**src/rtl/main_mem_banked.sv**
```systemverilog
// Banked main memory for the matrix CPU datapath: lane-masked writes, fixed-latency reads,
// Busy/DataValid handshake and an Error pulse for malformed or out-of-range requests.
module main_mem_banked #(
    parameter int                  DATA_W   = 256,
    parameter int                  DEPTH    = 12,
    parameter int                  ADDR_W   = 16,
    parameter int                  SEL_W    = 4,
    parameter logic [SEL_W-1:0]    MEM_SEL  = '0,
    parameter int                  READ_LAT = 2,
    parameter logic [DATA_W-1:0]   INIT0    = 256'h0001_0002_0003_0004_0005_0006_0007_0008_0009_000a_000b_000c_000d_000e_000f_0010,
    parameter logic [DATA_W-1:0]   INIT1    = 256'h0020_001f_001e_001d_001c_001b_001a_0019_0018_0017_0016_0015_0014_0013_0012_0011,
    parameter int                  LANES    = DATA_W / 16
) (
    input  logic                   Clk,
    input  logic                   nReset,
    input  logic [ADDR_W-1:0]      Address,
    input  logic [DATA_W-1:0]      DataIn,
    input  logic [LANES-1:0]       LaneEn,
    input  logic                   nRead,
    input  logic                   nWrite,
    output logic [DATA_W-1:0]      Dataout,
    output logic                   DataValid,
    output logic                   WriteAck,
    output logic                   Busy,
    output logic                   Error
);

    localparam int IW    = ADDR_W - SEL_W;
    localparam int IDX_W = (DEPTH > 1) ? $clog2(DEPTH) : 1;
    localparam int CNT_W = $clog2(READ_LAT + 1);

    typedef enum logic [1:0] {IDLE, RD_WAIT, RD_DONE} state_t;

    state_t             state, state_d;
    logic [CNT_W-1:0]   cnt, cnt_d;
    logic [IDX_W-1:0]   rd_idx, rd_idx_d;
    logic               busy_d, valid_d, ack_d, err_d, load_out, wr_en;

    logic [DATA_W-1:0]  mem [DEPTH];

    logic [IW-1:0]      idx;
    logic [IDX_W-1:0]   idx_short;
    logic               sel_hit, in_range;

    assign idx       = Address[IW-1:0];
    assign idx_short = IDX_W'(idx);
    assign sel_hit   = (Address[ADDR_W-1 -: SEL_W] == MEM_SEL);
    assign in_range  = (32'(idx) < DEPTH);

    // NOTE: every signal written here gets a default first, so no path leaves one unassigned
    // and no latch is inferred.
    always_comb begin
        state_d  = state;
        cnt_d    = cnt;
        rd_idx_d = rd_idx;
        busy_d   = Busy;
        valid_d  = 1'b0;
        ack_d    = 1'b0;
        err_d    = 1'b0;
        load_out = 1'b0;
        wr_en    = 1'b0;
        case (state)
            IDLE: begin
                if (sel_hit) begin
                    if (!nRead && !nWrite) begin
                        err_d = 1'b1;
                    end else if (!nRead || !nWrite) begin
                        if (!in_range) begin
                            err_d = 1'b1;
                        end else if (!nRead) begin
                            rd_idx_d = idx_short;
                            cnt_d    = CNT_W'(READ_LAT - 1);
                            busy_d   = 1'b1;
                            state_d  = (READ_LAT == 1) ? RD_DONE : RD_WAIT;
                        end else begin
                            wr_en = 1'b1;
                            ack_d = 1'b1;
                        end
                    end
                end
            end
            RD_WAIT: begin
                cnt_d = cnt - CNT_W'(1);
                if (cnt <= CNT_W'(1)) state_d = RD_DONE;
            end
            RD_DONE: begin
                // Requests seen on this edge are still ignored; the next IDLE edge may accept.
                load_out = 1'b1;
                valid_d  = 1'b1;
                busy_d   = 1'b0;
                state_d  = IDLE;
            end
            default: state_d = IDLE;
        endcase
    end

    // NOTE: sequential state uses non-blocking assignments so every register samples the
    // pre-edge values regardless of statement order.
    always_ff @(negedge Clk or negedge nReset) begin
        if (!nReset) begin
            state     <= IDLE;
            cnt       <= '0;
            rd_idx    <= '0;
            Dataout   <= '0;
            DataValid <= 1'b0;
            WriteAck  <= 1'b0;
            Busy      <= 1'b0;
            Error     <= 1'b0;
        end else begin
            state     <= state_d;
            cnt       <= cnt_d;
            rd_idx    <= rd_idx_d;
            DataValid <= valid_d;
            WriteAck  <= ack_d;
            Busy      <= busy_d;
            Error     <= err_d;
            if (load_out) Dataout <= mem[rd_idx];
        end
    end

    // NOTE: the array is deliberately reset because words 0 and 1 carry boot contents; this
    // keeps it in flops rather than a RAM macro, which is acceptable at this depth.
    always_ff @(negedge Clk or negedge nReset) begin
        if (!nReset) begin
            for (int w = 0; w < DEPTH; w++) begin
                mem[w] <= (w == 0) ? INIT0 : (w == 1) ? INIT1 : '0;
            end
        end else if (wr_en) begin
            for (int l = 0; l < LANES; l++) begin
                if (LaneEn[l]) mem[idx_short][16*l +: 16] <= DataIn[16*l +: 16];
            end
        end
    end

endmodule

```
**config.mk**
```make
export PLATFORM = ihp-sg13g2
export DESIGN_NAME = main_mem_banked
export DESIGN_NICKNAME = d
export VERILOG_FILES = /design/src/rtl/main_mem_banked.sv
export SDC_FILE = /design/constraint.sdc
export NUM_CORES = 2
export LEC_CHECK = 0
export ABC_AREA = 0
export BUFFER_PORTS_ARGS = -buffer_cell sg13g2_buf_2
export CORE_ASPECT_RATIO = 1.5
export CORE_MARGIN = 22
export CORE_UTILIZATION = 65
export DETAILED_ROUTE_END_ITERATION = 10
export GPL_TIMING_DRIVEN = 0
export PLACE_DENSITY = 0.87
export SLEW_MARGIN = 15
export SYNTH_ARGS = -nofsm -noshare
export SYNTH_HDL_FRONTEND = slang
export SYNTH_SLANG_ARGS = --single-unit
export TNS_END_PERCENT = 10
```
**constraint.sdc**
```tcl
create_clock -name Clk -period 5.11 [get_ports Clk]
set_input_delay 1.2775 -clock Clk [delete_from_list [all_inputs] [get_ports Clk]]
set_output_delay 1.2775 -clock Clk [all_outputs]
set_load 0.05 [all_outputs]
```
==> run metrics <==
non-filler cells, final=18400; DRT Metal2 WL=421000 um; Area Overhead vs Synth=22.4%; Setup Skew=0.0900 ns; Worst-Skew Late Latency=0.59 ns; max-fanout violation count=0; share of the yosys chip area belonging to registers=0.574; mapped cell area=285000 sq um; io pins=552; Post-Syn Nets=12700; max_slew headroom=0.732; chip width=585 um; DRT Pass-1 Iters=8; largest net degree at the start of global routing=9; DRC=0; HP Start=mem[1855]$_DFFE_NN0P_; PortBufs=289; Worst Hold Class=reg -> reg; Setup CP Type=in -> reg; routability-driven placement congestion ratio=0.552; Initial DRC Count=23000; fill cell count=12100; routed wl Metal3=360000 um; max-cap violation count=0; warnings from Yosys=1; CTS root buffer=buf_16; Core Box Area=437000 sq um; Reg clk slew, reported paths=0.03 ns; H-tree depth=6; via density per instance=8.36; # rows=214; Post-CTS Hold Buffers=0; critical path data arrival time=3.42 ns; Longest Clk Path Bufs=4; first-pass GRT wire length=1340000 um; Crit path required time=2.92 ns; antenna violations before repair=43; origin of the critical flop-to-flop path=rd_idx[0]$_DFFE_NN0P_; Worst Path Max Fanout=8; Synth Instances=12400; Synth Register Bits=3340; DIE HEIGHT=855 um; Initial Utilization=0.652; final setup margin=-0.500 ns; number of global-route vias before repair=138000; PwrDens=196 nW/um^2; # clock sinks=3340; antenna-violating nets left=0; WL/cell=56.4 um; outcome=finished, violations left; Max Slew Vio Count=0; Inserted Clock Buffers=491; DR vias=154000; unrepaired setup endpoints after global routing=yes; WL Metal4=247000 um; fin nets=18700; CTS tree=done; Congestion Overflow GR=0; post-synthesis cell type count=31; Leak=9060 nW; syn_area_per_cell=22.9 sq um; HPWL after DPL=593000 um; Final setup viols=2984; Placed Instances=14300; failing checks=negative setup slack; Final Hold Violating Endpoints=0; Startpoint Class=input port; worst vdd ir=0.00472 V; ratio of cells with drive above 1 in the final layout=0.100; GRT Total Usage=0.240; total negative slack=-670.01 ns; slew at the pin with the worst max-slew slack=0.673 ns; n_taps=0; Crit. Startpoint=Address[6]; DIE AREA=500000 sq um; CP endpoint kind=flop; final wirelength=1040000 um
area by class of cell:
type / count / area (sq um) / area share
clock inverter: 3341 / 18200 / 0.0521
sequential: 3340 / 164000 / 0.469
clock buffer: 521 / 23600 / 0.0677
inverter: 69 / 376 / 0.00108
buffer: 1518 / 19100 / 0.0548
antenna: 17 / 92.5 / 0.000265
timing repair buffer: 2101 / 20900 / 0.0599
multi-input combinational: 7513 / 103000 / 0.295
final timing paths:
check,to,slack (ns),depth (start not counted)
setup / recovery,mem[1571]$_DFFE_NN0P_,-0.50,13
hold / removal,mem[1855]$_DFFE_NN0P_,0.32,1
setup reg to reg,Dataout[1]$_DFFE_NN0P_,2.31,9
hold reg to reg,mem[1855]$_DFFE_NN0P_,0.32,1
max in group asynchronous,mem[1516]$_DFFE_NN0P_,-0.37,8
min in group asynchronous,mem[788]$_DFFE_NN0P_,4.13,3
Yosys cell counts (all sizes together):
master,instances,area share
a21o,2,0.000089
a22oi,256,0.0097
nand2b,962,0.031
nand4,368,0.014
nor3,35,0.0011
inv,70,0.0013
nor2b,79,0.0025
nor4,5,0.00031
mux2,3076,0.20
dfrbpq,3340,0.57
o21ai,286,0.0091
xor2,1,0.000051
and4,2,0.00010
buf,1525,0.064
nor2,4,0.00011
or3,2,0.000089
and2,23,0.00073
and3,18,0.00080
nand3,1077,0.034
nand2,1006,0.026
or2,54,0.0017
mux4,256,0.034
a21oi,1,0.000032
registers in the layout, summed over array words and instances, names as in the netlist:
| register | cells |
|---|---|
| Dataout | 256 |
| Busy | 1 |
| state | 2 |
| Error | 1 |
| DataValid | 1 |
| mem | 3072 |
| cnt | 2 |
| rd_idx | 4 |
| WriteAck | 1 |
routing by layer:
layer / vias up / GRT usage / share of wire
Metal3: 20600 / 0.302 / 0.35
Metal2: 73600 / 0.571 / 0.40
Metal4: 1288 / 0.120 / 0.24
Metal1: 58500 / - / -
Metal5: - / 0.00328 / 0.010
through the flow:
step | util | setup slack (ns) | power [mW] | hold slack [ns] | area, sq um
2_1_floorplan | - | 0.0495 | 38.7 | 0.297 | 285000
3_3_place_gp | 0.658 | -39.35 | 43.7 | 0.304 | 288000
3_5_place_dp | 0.684 | -2.08 | 39.4 | 0.309 | 299000
4_1_cts | 0.790 | -0.185 | 65.7 | 0.318 | 345000
5_1_grt | 0.798 | -0.287 | 69.4 | 0.321 | 349000
6_report | 0.798 | -0.500 | 68.5 | 0.315 | 349000
worst max-delay path, cell delays in order:
cell and delay (ns):
buf_16 0.06, nor4_2 0.34, buf_8 0.17, and4_1 0.18, buf_8 0.12, buf_16 0.10
buf_16 0.08, buf_16 0.08, nand4_1 0.21, buf_4 0.21, buf_16 0.10, buf_1 0.26
mux2_1 0.21
report_power, final:
group	internal [mW]	switching [mW]	total, mW
Clock	17.0	15.1	32.0
Sequential	35.3	0.00191	35.3
Combinational	0.236	0.941	1.18
Total	52.5	16.0	68.5
cell families after synthesis:
| family | synth area share |
|---|---|
| xor gates and xnor gates | 0.0000509 |
| AOI/OAI and AO/OA | 0.0190 |
| and+or+nand+nor | 0.112 |
| buffers and inverters | 0.0651 |
| muxes | 0.230 |
| DFF | 0.574 |
cells in the final DEF (no fill, tap or decap), drive strengths merged, types with 4 or more instances in the layout:
| cell | instances |
|---|---|
| buf | 4140 |
| inv | 3410 |
| dfrbpq | 3340 |
| mux2 | 3076 |
| nand3 | 1077 |
| nand2 | 1006 |
| nand2b | 962 |
| nand4 | 368 |
| o21ai | 286 |
| mux4 | 256 |
| a22oi | 256 |
| nor2b | 79 |
| or2 | 54 |
| nor3 | 35 |
| and2 | 23 |
| and3 | 18 |
| antennanp | 17 |
| nor4 | 5 |
| nor2 | 4 |
what timing repair did:
action                                 in CTS  in global routing
endpoints found under the hold margin       0                  0
pin swaps                                  80                 18
setup buffers                             101                170
gates resized for setup                   474                253
cloned                                      0                  0
setup endpoints to repair                3661               2175
Power figures use the tool's default switching activity.
